### src/rtl/ftf_decoder_25.sv
// ftf_decoder_25
// Receive side of the 25-wire forbidden-transition-free bus. A captured
// codeword is turned back into the data word it encodes, by adding the
// Fibonacci weights of its set bits, BITS_PER_CYCLE bits per clock.
//
// Weights: bit 0 -> 1, bit i (1..24) -> F(i+1), where F(1) = F(2) = 1.
// Legal codewords sum to at most F(26)-1 = 121392, so the result needs
// FBLEN25 = 17 bits. Codewords that are not legal are not flagged; their
// sum simply wraps modulo 2^17.
//
// Ports
//   clock      in   single clock, posedge
//   reset      in   asynchronous, active-high
//   code_in    in   [24:0] codeword, bit 24 carries the largest weight
//   in_valid   in   code_in valid
//   in_ready   out  registered, decoder can take a codeword
//   data_out   out  [FBLEN25-1:0] decoded word, meaningful while out_valid
//   out_valid  out  data_out valid
//   out_ready  in   consumer takes data_out
//
// state | meaning
// IDLE  | waiting for a codeword, in_ready high once out of reset
// ACCUM | adding one group of latched bits per clock
// DONE  | result presented, held until out_ready

module ftf_decoder_25 #(
   parameter  int BITS_PER_CYCLE = 5,
   localparam int FBLEN25        = 17
) (
   input  logic               clock,
   input  logic               reset,
   input  logic [24:0]        code_in,
   input  logic               in_valid,
   output logic               in_ready,
   output logic [FBLEN25-1:0] data_out,
   output logic               out_valid,
   input  logic               out_ready
);

   localparam int         N_GROUPS = 25 / BITS_PER_CYCLE;
   localparam logic [4:0] LAST_IDX = 5'(N_GROUPS - 1);
   localparam logic [4:0] BPC5     = 5'(BITS_PER_CYCLE);

   function automatic logic [24:0][FBLEN25-1:0] build_weights();
      logic [24:0][FBLEN25-1:0] w;
      logic [FBLEN25-1:0]       f_prev;
      logic [FBLEN25-1:0]       f_cur;
      logic [FBLEN25-1:0]       f_next;
      w      = '0;
      w[0]   = FBLEN25'(1);
      f_prev = FBLEN25'(1);
      f_cur  = FBLEN25'(1);
      for (int i = 1; i < 25; i++) begin
         w[i]   = f_cur;
         f_next = f_prev + f_cur;
         f_prev = f_cur;
         f_cur  = f_next;
      end
      return w;
   endfunction

   localparam logic [24:0][FBLEN25-1:0] WEIGHTS = build_weights();

   typedef enum logic [1:0] {
      IDLE  = 2'd0,
      ACCUM = 2'd1,
      DONE  = 2'd2
   } state_t;

   state_t             state;
   logic [24:0]        code_q;
   logic [FBLEN25-1:0] acc;
   logic [4:0]         idx;
   logic [FBLEN25-1:0] group_sum;
   logic [FBLEN25-1:0] acc_next;
   logic [4:0]         bit_idx;

   // Weighted sum of the current group; the weight table is a constant ROM
   // selected by the group index.
   always_comb begin
      group_sum = '0;
      bit_idx   = '0;
      for (int j = 0; j < BITS_PER_CYCLE; j++) begin
         bit_idx = idx * BPC5 + 5'(j);
         if (code_q[bit_idx]) begin
            group_sum = group_sum + WEIGHTS[bit_idx];
         end
      end
   end

   assign acc_next = acc + group_sum;

   always_ff @(posedge clock or posedge reset) begin
      if (reset) begin
         state     <= IDLE;
         in_ready  <= 1'b0;
         out_valid <= 1'b0;
         data_out  <= '0;
         acc       <= '0;
         idx       <= '0;
         code_q    <= '0;
      end else begin
         case (state)
            IDLE: begin
               if (in_ready && in_valid) begin
                  code_q   <= code_in;
                  acc      <= '0;
                  idx      <= '0;
                  in_ready <= 1'b0;
                  state    <= ACCUM;
               end else begin
                  // first edge after reset release raises in_ready
                  in_ready <= 1'b1;
               end
            end
            ACCUM: begin
               acc <= acc_next;
               idx <= idx + 5'd1;
               if (idx == LAST_IDX) begin
                  data_out  <= acc_next;
                  out_valid <= 1'b1;
                  state     <= DONE;
               end
            end
            DONE: begin
               if (out_ready) begin
                  out_valid <= 1'b0;
                  in_ready  <= 1'b1;
                  state     <= IDLE;
               end
            end
            default: begin
               state     <= IDLE;
               in_ready  <= 1'b0;
               out_valid <= 1'b0;
            end
         endcase
      end
   end

endmodule

### config.mk
export PLATFORM = asap7
export DESIGN_NAME = ftf_decoder_25
export DESIGN_NICKNAME = d
export VERILOG_FILES = /design/src/rtl/ftf_decoder_25.sv
export SDC_FILE = /design/constraint.sdc
export NUM_CORES = 1
export LEC_CHECK = 0
export ABC_AREA = 1
export BUFFER_PORTS_ARGS = -buffer_cell BUFx2_ASAP7_75t_R
export CAP_MARGIN = 20
export CORE_UTILIZATION = 64
export CORNER = BC
export CTS_CLUSTER_DIAMETER = 40
export DETAILED_ROUTE_END_ITERATION = 10
export PLACE_DENSITY_LB_ADDON = 0.2
export SKIP_CTS_REPAIR_TIMING = 1
export SLEW_MARGIN = 0
export SYNTH_ARGS = -nofsm -noshare
export SYNTH_HDL_FRONTEND = slang
export SYNTH_SLANG_ARGS = --single-unit
### constraint.sdc
# times in ps, capacitances in fF
create_clock -name clock -period 1280 [get_ports clock]
set_input_delay 64 -clock clock [delete_from_list [all_inputs] [get_ports clock]]
set_output_delay 64 -clock clock [all_outputs]
set_load 1 [all_outputs]
== Word-level counts from Yosys, hierarchy flattened ==
Memory sizes are Yosys's and may differ from the RTL's.
Index checks and enable logic that the tools add are counted.
W data, S select, Z words.
Operators by class
  bitwise operators: 2
  equality and inequality tests: 6
  magnitude comparators: 5
  multipliers: 1
  reductions and logical operators: 9
  add/subtract/negate cells: 10
  muxes and demuxes: 34
Operator list (number)
  $mux W17: 11
  $add A17 B17 Y17: 5
  $pmux W17 S2: 1
  $lt A5 B6 Y1 const B: 5
  $bmux W1 S5: 5
  $add A5 B1 Y5 const B: 2
  $add A5 B2 Y5 const B: 2
  $pmux W5 S2: 1
  $mux W1: 9
  $reduce_and A2 Y1: 4
  $mux W2: 3
  $ne A2 B2 Y1 const B: 3
  $pmux W1 S3: 2
  $pmux W2 S3: 1
  $reduce_and A3 Y1: 2
  $add A5 B3 Y5 const B: 1
  $eq A5 B3 Y1 const B: 1
  $mul A5 B3 Y5 const B: 1
  $mux W5: 1
  $eq A2 B1 Y1 const B: 1
  $eq A2 B2 Y1 const B: 1
  $logic_not A2 Y1: 1
  $not A1 Y1: 2
  $reduce_bool A2 Y1: 1
  $logic_and A1 B1 Y1: 1
Word-level totals
  flip-flop bits (word level): 68
  memories kept: 5
  ROM bits: 2720
  word-level logic and storage cells: 79
  output and inout port bits: 19
Memories
  (name not given): words 32, bits a word 17, rd ports 1, clocked after memory_dff 0, write ports 0, line 86  | group_sum = group_sum + WEIGHTS[bit_idx];
  (name not given): words 32, bits a word 17, rd ports 1, clocked after memory_dff 0, write ports 0, line 86
  (name not given): words 32, bits a word 17, rd ports 1, clocked after memory_dff 0, write ports 0, line 86
  (name not given): words 32, bits a word 17, rd ports 1, clocked after memory_dff 0, write ports 0, line 86
  (name not given): words 32, bits a word 17, rd ports 1, clocked after memory_dff 0, write ports 0, line 86

== Logic depth before layout (Yosys ltp) ==
Gate-level depths: netlist (run 1).
  depth after elaboration: 14
  depth in mapped cells: 48

== Worst setup path before layout (run 1) ==
No wires, ideal clock.
  path type: register to register
  start point: reg idx[1]
  end point: reg acc[16]
  path slack: 286.8 ps
  cell stages (with the launch flop): 48
  buffers on the path: 9
  arrival: 977.5 ps
  clock period less this slack: 993.2 ps
  data required time: 1264.3 ps
  setup time: 15.7 ps
  cells stage by stage: DFFASRHQNx1 > INVx2 > BUFx2 > FAx1 > BUFx3 > INVx1 > BUFx3 > BUFx2 > NAND2x1 > NAND2x1 > BUFx2 > OA211x2 > AOI22x1 > AND2x2 > BUFx2 > INVx1 > BUFx2 > BUFx2 > [... 12 more ...] > INVx1 > FAx1 > NOR2x1 > AO21x1 > BUFx2 > FAx1 > INVx1 > FAx1 > INVx1 > NAND3x1 > AOI21x1 > NAND2x1 > AOI21x1 > NAND2x1 > AOI21x1 > OAI21x1 > NAND2x1 > OAI21x1
Between the ends
  elaborated cells on any way between the ends: 36
RTL lines
  start, declared: line 73  | logic [4:0] idx;
  start signal, assigned: line 118  | idx <= idx + 5'd1;
  $mul A5 B3 Y5 *: line 84  | bit_idx = idx * BPC5 + 5'(j);
  $add A5 B3 Y5 *: line 84
  via bit_idx[1]: line 76  | logic [4:0] bit_idx;
  $mem_v2 Z32 W17
  $mux W17 (implied by the code): line 86
  $add A17 B17 Y17: line 86
  $mux W17 *: line 85  | if (code_q[bit_idx]) begin
  $add A17 B17 Y17 *: line 91  | assign acc_next = acc + group_sum;
  $pmux W17 S2 *: line 103  | case (state)
  end signal, assigned: line 117  | acc <= acc_next;
  end, declared: line 72  | logic [FBLEN25-1:0] acc;
Mark *: on every way through the listed nets, which the timed path passes. The rest lies on a longest branch. The select of a mux whose other input is x is not followed.
A chain may end at the register's enable or synchronous reset.

== Worst setup path after layout (run 1) ==
  start point: reg idx[1]
  end point: reg acc[16]
Between the ends
  word-level cells in the longest chain between the ends: 14
  elaborated cells on any way between the ends: 36
RTL lines (line)
  $mul A5 B3 Y5 *: 84
  $add A5 B1 Y5 (tied with other cells): 84
  $mem_v2 Z32 W17 (tied with other cells)
  $mux W17 (on tied branches): 86, 85
  $add A17 B17 Y17: 86
  $mux W17: 85
  $add A17 B17 Y17: 86
  $mux W17: 85
  $add A17 B17 Y17: 86
  $mux W17: 85
  $add A17 B17 Y17: 86
  $mux W17 *: 85
  $add A17 B17 Y17 *: 91
  $pmux W17 S2 *: 103
Every way passes the cells marked *; elsewhere a longest branch is shown, timed or not. The select of a mux whose other input is x is not followed.

==> results.json, run 1 <==
{
  "syn_area_um2": 197,
  "r2r_setup_slack_ps": 113,
  "drv_cap": 0,
  "skew_ps": 4.23,
  "synth_area_leaders": "DFFASRHQNx1 13%, OAI21x1 11%, AOI21x1 11%, NOR2x1 11%, NAND2x1 8.2%",
  "end_kind": "register",
  "synth-compound-area-share_pct": 35.2,
  "cts-root-buf": "BUFx4",
  "cpMostUsedCell": "FAx1",
  "synthXorXnorAreaFrac_pct": 5.55,
  "track_usage_pct": 14.2,
  "fin_nets": 1954,
  "wl_per_cell_um": 2.24,
  "drtIter0Drc": 384,
  "crit_path_start_kind": "register",
  "status": "completed",
  "final-max-slew-violation-count": 0,
  "std_cell_rows": 64,
  "area_growth_pct": 3.04,
  "cts_made_buffers": 9,
  "final.setup.tns_ps": 0,
  "tightest_slew_ps": 240,
  "synth-async-reset-ratio_pct": 100,
  "antenna_cells": 0,
  "clk_pin_slew_worst_paths_ps": 20,
  "yosysTopAreaCellShare_pct": 13.1,
  "worstReg2RegEnd": "acc[16]",
  "io_pins": 48,
  "ys_types": 43,
  "drive_above_1_share_pct": 16.6,
  "die_x_um": 19.5,
  "critPathMaxStageDelay_ps": 99,
  "synth_warnings": 1,
  "hold_class": "input port to register",
  "htreeDepth": 3,
  "path_max_fanout": 27,
  "cp.required_ps": 1314,
  "start_util_pct": 65.0,
  "worstPathArrival_ps": 1200,
  "syn_avg_cell_area_um2": 0.107,
  "finalSetupViolations": 0,
  "cts.sinks": 68,
  "fin_cells": 2032,
  "port_buffers": 47,
  "timing.rr.start": "idx[1]",
  "grt_pass1_wl_um": 7080,
  "synthAdderAreaFrac_pct": 3.10,
  "synth_flop_cell": "DFFASRHQNx1",
  "drt_wl_total_um": 4550,
  "period_needed_ps": 1167,
  "criticalPathCategory": "register to register",
  "grt_max_degree": 69,
  "synth_area_leader_cell": "DFFASRHQNx1",
  "synth.top_cells.by_count": "273 x INVx1, 244 x NOR2x1, 191 x OAI21x1",
  "synth_simple_gate_area_share_pct": 33.1,
  "min_to": "code_q[23]",
  "fmax_mhz": 857,
  "dp_hpwl_um": 3780,
  "insertion_delay_ps": 49,
  "synth_comb_area_leader": "compound AO/OA/AOI/OAI gates",
  "drt-pass1-iter-count": 5,
  "rsz0062_at_grt": "false",
  "worstHoldStart": "code_in[23]",
  "slew_headroom_pct": 25.2,
  "gp_congestion": 0.691,
  "drc": 0,
  "ff2ff_path_depth": 39,
  "placed_area_um2": 201,
  "viasPerCell": 7.74,
  "grt_pass1_vias": 14000,
  "slowest_stage": "DFFASRHQNx1",
  "seq_area_frac_synth_pct": 13.1,
  "fp.dieArea_um2": 381,
  "die_h_um": 19.5,
  "hold_depth": 2,
  "synthCells": 1846,
  "yosysMostFrequentCell": "INVx1",
  "coreArea_um2": 302,
  "ant_nets": 0,
  "max-clock-path-buffers": 2,
  "grt-ovfl-total": 0,
  "finalHoldViolations": 0,
  "cts_tree": "built",
  "fin_crit_sh_pct": 91.1,
  "dr_total_vias": 15700,
  "fin_area_um2": 203,
  "synth.ff_latch_count": 68,
  "place_inst": 2016
}
[worst max-delay path: cells and delay by family, from the launching register on]
kind / cells / cell delay [ps]
adder cells (fa/ha/maj): 10 / 289
flip-flops: 1 / 99
AO/OA/AOI/OAI: 10 / 204
buffers and inverters: 10 / 317
AND/OR/NAND/NOR: 9 / 214
[worst max-delay path by stage]
stage            from      end  slack [ps]  depth (start not counted)
2_1_floorplan  idx[1]  acc[16]         287                         47
3_3_place_gp   idx[1]  acc[16]         152                         39
3_5_place_dp   idx[1]  acc[16]         133                         39
4_1_cts        idx[1]  acc[16]         129                         39
5_1_grt        idx[1]  acc[16]          76                         39
6_report       idx[1]  acc[16]         113                         39
[placed cells by master, fill, tap and decap left out, drive strengths merged, types with 8 or more instances in the layout]
cell type / instances
BUF: 63
OA21: 24
AOI22: 8
NAND3: 34
NOR2: 261
AO21: 166
DFFASRHQN: 68
AO32: 25
TIEHI: 68
AOI21: 187
AND3: 81
XNOR2: 15
NAND2: 203
XOR2: 53
AND2: 83
FA: 26
OAI22: 10
INV: 292
OAI21: 191
[flip-flops by register name, summed over array words and instances, names as in the netlist]
register,count
in_ready,1
out_valid,1
acc,17
idx,5
code_q,25
data_out,17
state,2
[per-layer routing]
metal | global-route usage [%] | vias up | wire [µm]
M1 | - | 6018 | -
M2 | 32.1 | 8466 | 1520
M3 | 31.4 | 1111 | 2380
M4 | 2.93 | 123 | 538
M5 | 1.92 | 0 | 114
M6 | 0 | 0 | 0
M7 | 0 | - | 0
[final cells by class]
class | count | area [µm²]
clock buffer | 10 | 1.15
tap | 128 | 3.73
sequential | 68 | 25.8
tie | 68 | 2.97
inverter | 287 | 12.8
fill | 1759 | 99.7
timing repair buffer | 53 | 4.16
multi-input combinational | 1412 | 151
clock inverter | 6 | 0.744
[cell families (layout without fill, tap and decap cells)]
group | count (synthesis) | in the layout
AO/OA/AOI/OAI | 630 | 630
XOR/XNOR | 68 | 68
adder cells (fa/ha/maj) | 32 | 32
buffers and inverters | 365 | 356
flip-flops | 68 | 68
other | 1 | 68
AND/OR/NAND/NOR | 682 | 682
[stage by stage]
| step | hold slack [ps] | setup slack [ps] | util (%) |
|---|---|---|---|
| 6_report | 26.2 | 113 | 67.0 |
| 5_1_grt | 24.6 | 76.0 | 67.0 |
| 4_1_cts | 26.1 | 129 | 67.0 |
| 3_5_place_dp | 39.2 | 133 | 66.4 |
| 3_3_place_gp | 39.4 | 152 | 66.3 |
| 2_1_floorplan | 38.0 | 287 | - |
Power of run 1 is not shown: default switching activity piles up to over one toggle a cycle in this logic, so the estimate is an artifact.
==> run 2: changes to the inputs <==
--- a/config.mk
+++ b/config.mk
@@ -6,14 +6,15 @@
 export NUM_CORES = 1
 export LEC_CHECK = 0
 export ABC_AREA = 1
-export BUFFER_PORTS_ARGS = -buffer_cell BUFx2_ASAP7_75t_R
 export CAP_MARGIN = 20
-export CORE_UTILIZATION = 64
+export CELL_PAD_IN_SITES_DETAIL_PLACEMENT = 1
+export CELL_PAD_IN_SITES_GLOBAL_PLACEMENT = 1
+export CORE_UTILIZATION = 51
 export CORNER = BC
 export CTS_CLUSTER_DIAMETER = 40
 export DETAILED_ROUTE_END_ITERATION = 10
+export DONT_BUFFER_PORTS = 1
 export PLACE_DENSITY_LB_ADDON = 0.2
-export SKIP_CTS_REPAIR_TIMING = 1
 export SLEW_MARGIN = 0
 export SYNTH_ARGS = -nofsm -noshare
 export SYNTH_HDL_FRONTEND = slang
==> results.json, run 2 (synthesis results as in run 1) <==
{
  "fmax_mhz": 859,
  "final.setup.tns_ps": 0,
  "crit_path_start_kind": "register",
  "dr_wl_m3_um": 2730,
  "fp.dieArea_um2": 468,
  "top_regs": "code_q: 25 flops, acc: 17 flops, data_out: 17 flops",
  "drv_cap": 0,
  "insertion_delay_ps": 49,
  "crit_buf_inv": 7,
  "final-max-slew-violation-count": 0,
  "place_inst": 1984,
  "die_h_um": 21.6,
  "post_cts.repair.setup_buffers": 0,
  "hold_class": "input port to async pin",
  "slew_headroom_pct": 40.6,
  "m2Wirelength_um": 1870,
  "dp_hpwl_um": 4330,
  "drt-pass1-iter-count": 4,
  "ff2ff_path_depth": 41,
  "final_common_cell": "INVx1",
  "regMostFlops": "code_q",
  "fin_util_pct": 52.3,
  "fin_cells": 2000,
  "grt_pass1_wl_um": 7910,
  "timing.rr.start": "idx[2]",
  "skew_ps": 3.90,
  "path_max_fanout": 26,
  "status": "completed",
  "viasPerCell": 7.86,
  "fin_nets": 1906,
  "drtIter0Drc": 259,
  "ctsResizeCount": 0,
  "largest_reg_flops": 25,
  "end_kind": "register",
  "drt_wl_total_um": 5130,
  "postCtsHoldBufs": 0,
  "coreArea_um2": 381,
  "tightest_slew_ps": 190,
  "drc": 0,
  "start_util_pct": 51.6,
  "std_cell_rows": 72,
  "finalSetupViolations": 0,
  "grt_pass1_vias": 14700,
  "max-clock-path-buffers": 2,
  "cts_tree": "built",
  "cp_top_family": "adder cells",
  "critPathMaxStageDelay_ps": 110,
  "die_x_um": 21.6,
  "grt_max_degree": 58,
  "r2r_setup_slack_ps": 115,
  "ant_nets": 0,
  "io_pins": 48,
  "m4_length_um": 431,
  "dr_total_vias": 15700,
  "criticalPathCategory": "register to register",
  "slowest_stage": "DFFASRHQNx1",
  "cts.sinks": 68,
  "wl_per_cell_um": 2.56,
  "antenna_cells": 0,
  "htreeDepth": 3,
  "worstPathArrival_ps": 1198,
  "worstReg2RegEnd": "acc[16]",
  "area_growth_pct": 1.34,
  "final_cell_mix": "272 x INVx1, 244 x NOR2x1, 191 x OAI21x1",
  "period_needed_ps": 1165,
  "track_usage_pct": 13.4,
  "cts-root-buf": "BUFx4",
  "clk_pin_slew_worst_paths_ps": 18,
  "finalHoldViolations": 0,
  "cts_made_buffers": 9,
  "drive_above_1_share_pct": 14.5,
  "fin_crit_sh_pct": 91.0,
  "port_buffers": 0,
  "cp.required_ps": 1313,
  "grt-ovfl-total": 0,
  "rsz0062_at_grt": "false",
  "gp_congestion": 0.637,
  "cpMostUsedCell": "FAx1"
}
[run 2: worst max-delay path by stage]
stage,startpoint,endpoint,depth (start not counted)
floorplan,idx[1],acc[16],47
global placement,idx[2],acc[16],41
detailed placement,idx[2],acc[16],41
CTS,idx[2],acc[16],41
global route,idx[2],acc[16],41
finish,idx[2],acc[16],41
[run 2: worst reg2reg max path, delay by kind of cell, from the launching register on]
kind / cells / stage delay [ps]
fa+ha+maj: 10 / 335
simple gates: 11 / 222
compound gates: 11 / 218
buf+inv: 7 / 168
flops: 1 / 110
xor+xnor: 2 / 98
[run 2: area by class of cell]
| cell class | count | area, µm² |
|---|---|---|
| fill | 2974 | 182 |
| multi-input combinational | 1412 | 151 |
| clock buffer | 14 | 1.55 |
| sequential | 68 | 25.8 |
| clock inverter | 2 | 0.204 |
| inverter | 287 | 12.8 |
| tie | 68 | 2.97 |
| tap | 144 | 4.20 |
| timing repair buffer | 5 | 0.496 |
[run 2: per-stage QoR]
stage                     hold WS (ps)  setup WS, ps  area [µm²]
after floorplan                   38.0           287         200
after global placement            39.4           152         197
after detailed placement          40.1           129         198
after CTS                         5.97           124         199
after global routing              6.03          72.1         199
final                             6.33           115         199
[run 2: layer usage]
| metal | up-vias | track usage [%] | part of all wire (%) |
|---|---|---|---|
| M7 | - | 0 | 0 |
| M6 | 0 | 0 | 0 |
| M5 | 2 | 1.64 | 2.0 |
| M4 | 94 | 2.22 | 8.4 |
| M3 | 833 | 29.6 | 53 |
| M2 | 8878 | 30.7 | 36 |
| M1 | 5921 | - | - |
Power of run 2 is left out for the same reason.
==> run 3: changes to the inputs <==
--- a/config.mk
+++ b/config.mk
@@ -9,12 +9,12 @@
 export CAP_MARGIN = 20
 export CELL_PAD_IN_SITES_DETAIL_PLACEMENT = 1
 export CELL_PAD_IN_SITES_GLOBAL_PLACEMENT = 1
-export CORE_UTILIZATION = 51
+export CORE_UTILIZATION = 35
 export CORNER = BC
 export CTS_CLUSTER_DIAMETER = 40
 export DETAILED_ROUTE_END_ITERATION = 10
 export DONT_BUFFER_PORTS = 1
-export PLACE_DENSITY_LB_ADDON = 0.2
+export PLACE_DENSITY = 0.59
 export SLEW_MARGIN = 0
 export SYNTH_ARGS = -nofsm -noshare
 export SYNTH_HDL_FRONTEND = slang
==> results.json, run 3 (synthesis results as in run 1) <==
{
  "fp.dieArea_um2": 661,
  "clk_pin_slew_worst_paths_ps": 13,
  "port_buffers": 0,
  "final-max-slew-violation-count": 0,
  "hold_class": "input port to async pin",
  "dr_total_vias": 15500,
  "cp-startpoint": "idx[1]",
  "cpMostUsedCell": "FAx1",
  "drv_cap": 0,
  "std_cell_rows": 87,
  "ctsResizeCount": 0,
  "slowest_stage": "INVx1",
  "postCtsHoldBufs": 0,
  "drc": 0,
  "htreeDepth": 3,
  "area_growth_pct": 2.40,
  "track_usage_pct": 9.87,
  "drt-pass1-iter-count": 4,
  "die_x_um": 25.7,
  "grt_max_degree": 53,
  "end_kind": "register",
  "endpoint": "acc[16]",
  "timing.rr.start": "idx[1]",
  "antenna_cells": 0,
  "worstReg2RegEnd": "acc[16]",
  "grt_pass1_vias": 14600,
  "period_needed_ps": 1167,
  "post_cts.repair.setup_buffers": 0,
  "worstPathArrival_ps": 1194,
  "top_regs": "code_q: 25 flops, acc: 17 flops, data_out: 17 flops",
  "fmax_mhz": 857,
  "wl_per_cell_um": 2.69,
  "coreArea_um2": 556,
  "rsz0062_at_grt": "false",
  "worst_slack_ps": 113,
  "cp.required_ps": 1307,
  "criticalPathCategory": "register to register",
  "largest_reg_flops": 25,
  "gp_congestion": 0.594,
  "viasPerCell": 7.61,
  "drtIter0Drc": 242,
  "drt_wl_total_um": 5460,
  "dr_wl_m3_um": 2900,
  "cts_made_buffers": 9,
  "critPathMaxStageDelay_ps": 97,
  "r2r_setup_slack_ps": 113,
  "drive_above_1_share_pct": 14.6,
  "final.setup.tns_ps": 0,
  "cts-root-buf": "BUFx8",
  "finalHoldViolations": 0,
  "finalSetupViolations": 0,
  "max-clock-path-buffers": 2,
  "io_pins": 48,
  "cts.sinks": 68,
  "grt-ovfl-total": 0,
  "fin_nets": 1910,
  "ff2ff_path_depth": 39,
  "skew_ps": 3.63,
  "m2Wirelength_um": 2210,
  "dp_hpwl_um": 4590,
  "m4_length_um": 287,
  "path_max_fanout": 27,
  "pre_cts_ws_ps": 123,
  "tightest_slew_ps": 196,
  "die_h_um": 25.7,
  "regMostFlops": "code_q",
  "ant_nets": 0,
  "slew_headroom_pct": 38.9,
  "crit_path_start_kind": "register",
  "insertion_delay_ps": 43,
  "final_common_cell": "INVx1",
  "final_cell_mix": "272 x INVx1, 244 x NOR2x1, 191 x OAI21x1",
  "status": "completed",
  "grt_pass1_wl_um": 8300,
  "start_util_pct": 35.4,
  "fin_crit_sh_pct": 91.2,
  "cts_tree": "built"
}
[run 3: worst max-delay path: cells and delay by family, from the launching register on]
kind,cells,cell delay (ps)
adders and majority gates,10,303
DFF,1,90
AOI/OAI and AO/OA,10,206
and+or+nand+nor,9,210
buffers and inverters,10,313
[run 3: layout make-up]
class                      count  area, µm²
fill                        3605        354
multi-input combinational   1412        151
tap                          174       5.07
timing repair buffer           9      0.933
sequential                    68       25.8
clock inverter                 2      0.175
inverter                     287       12.8
clock buffer                  13       2.35
tie                           68       2.97
[run 3: worst min-delay path by stage]
stage / to / start / cells after the start
final: code_q[20] / reset / 1
after global routing: code_q[20] / reset / 1
after CTS: code_q[20] / reset / 1
after detailed placement: acc[11] / acc[11] / 1
after global placement: acc[15] / acc[15] / 1
after floorplan: acc[11] / acc[11] / 1
[run 3: through the flow]
stage	utilization, %	instance area (µm²)	hold WS (ps)	std cells
after global placement	35.7	199	39.6	2017
after detailed placement	35.8	199	39.5	2018
final	36.2	201	17.4	2033
after CTS	36.2	201	15.6	2033
after global routing	36.2	201	14.5	2033
after floorplan	-	200	38.0	1913
[run 3: routing by layer]
metal	up-vias	share of wire [%]	global-route usage, %
M1	5928	-	-
M2	8923	41	22.8
M3	550	53	22.1
M4	70	5.3	1.42
M5	0	1.1	0.838
M6	0	0	0
M7	-	0	0
Power of run 3 is left out for the same reason.
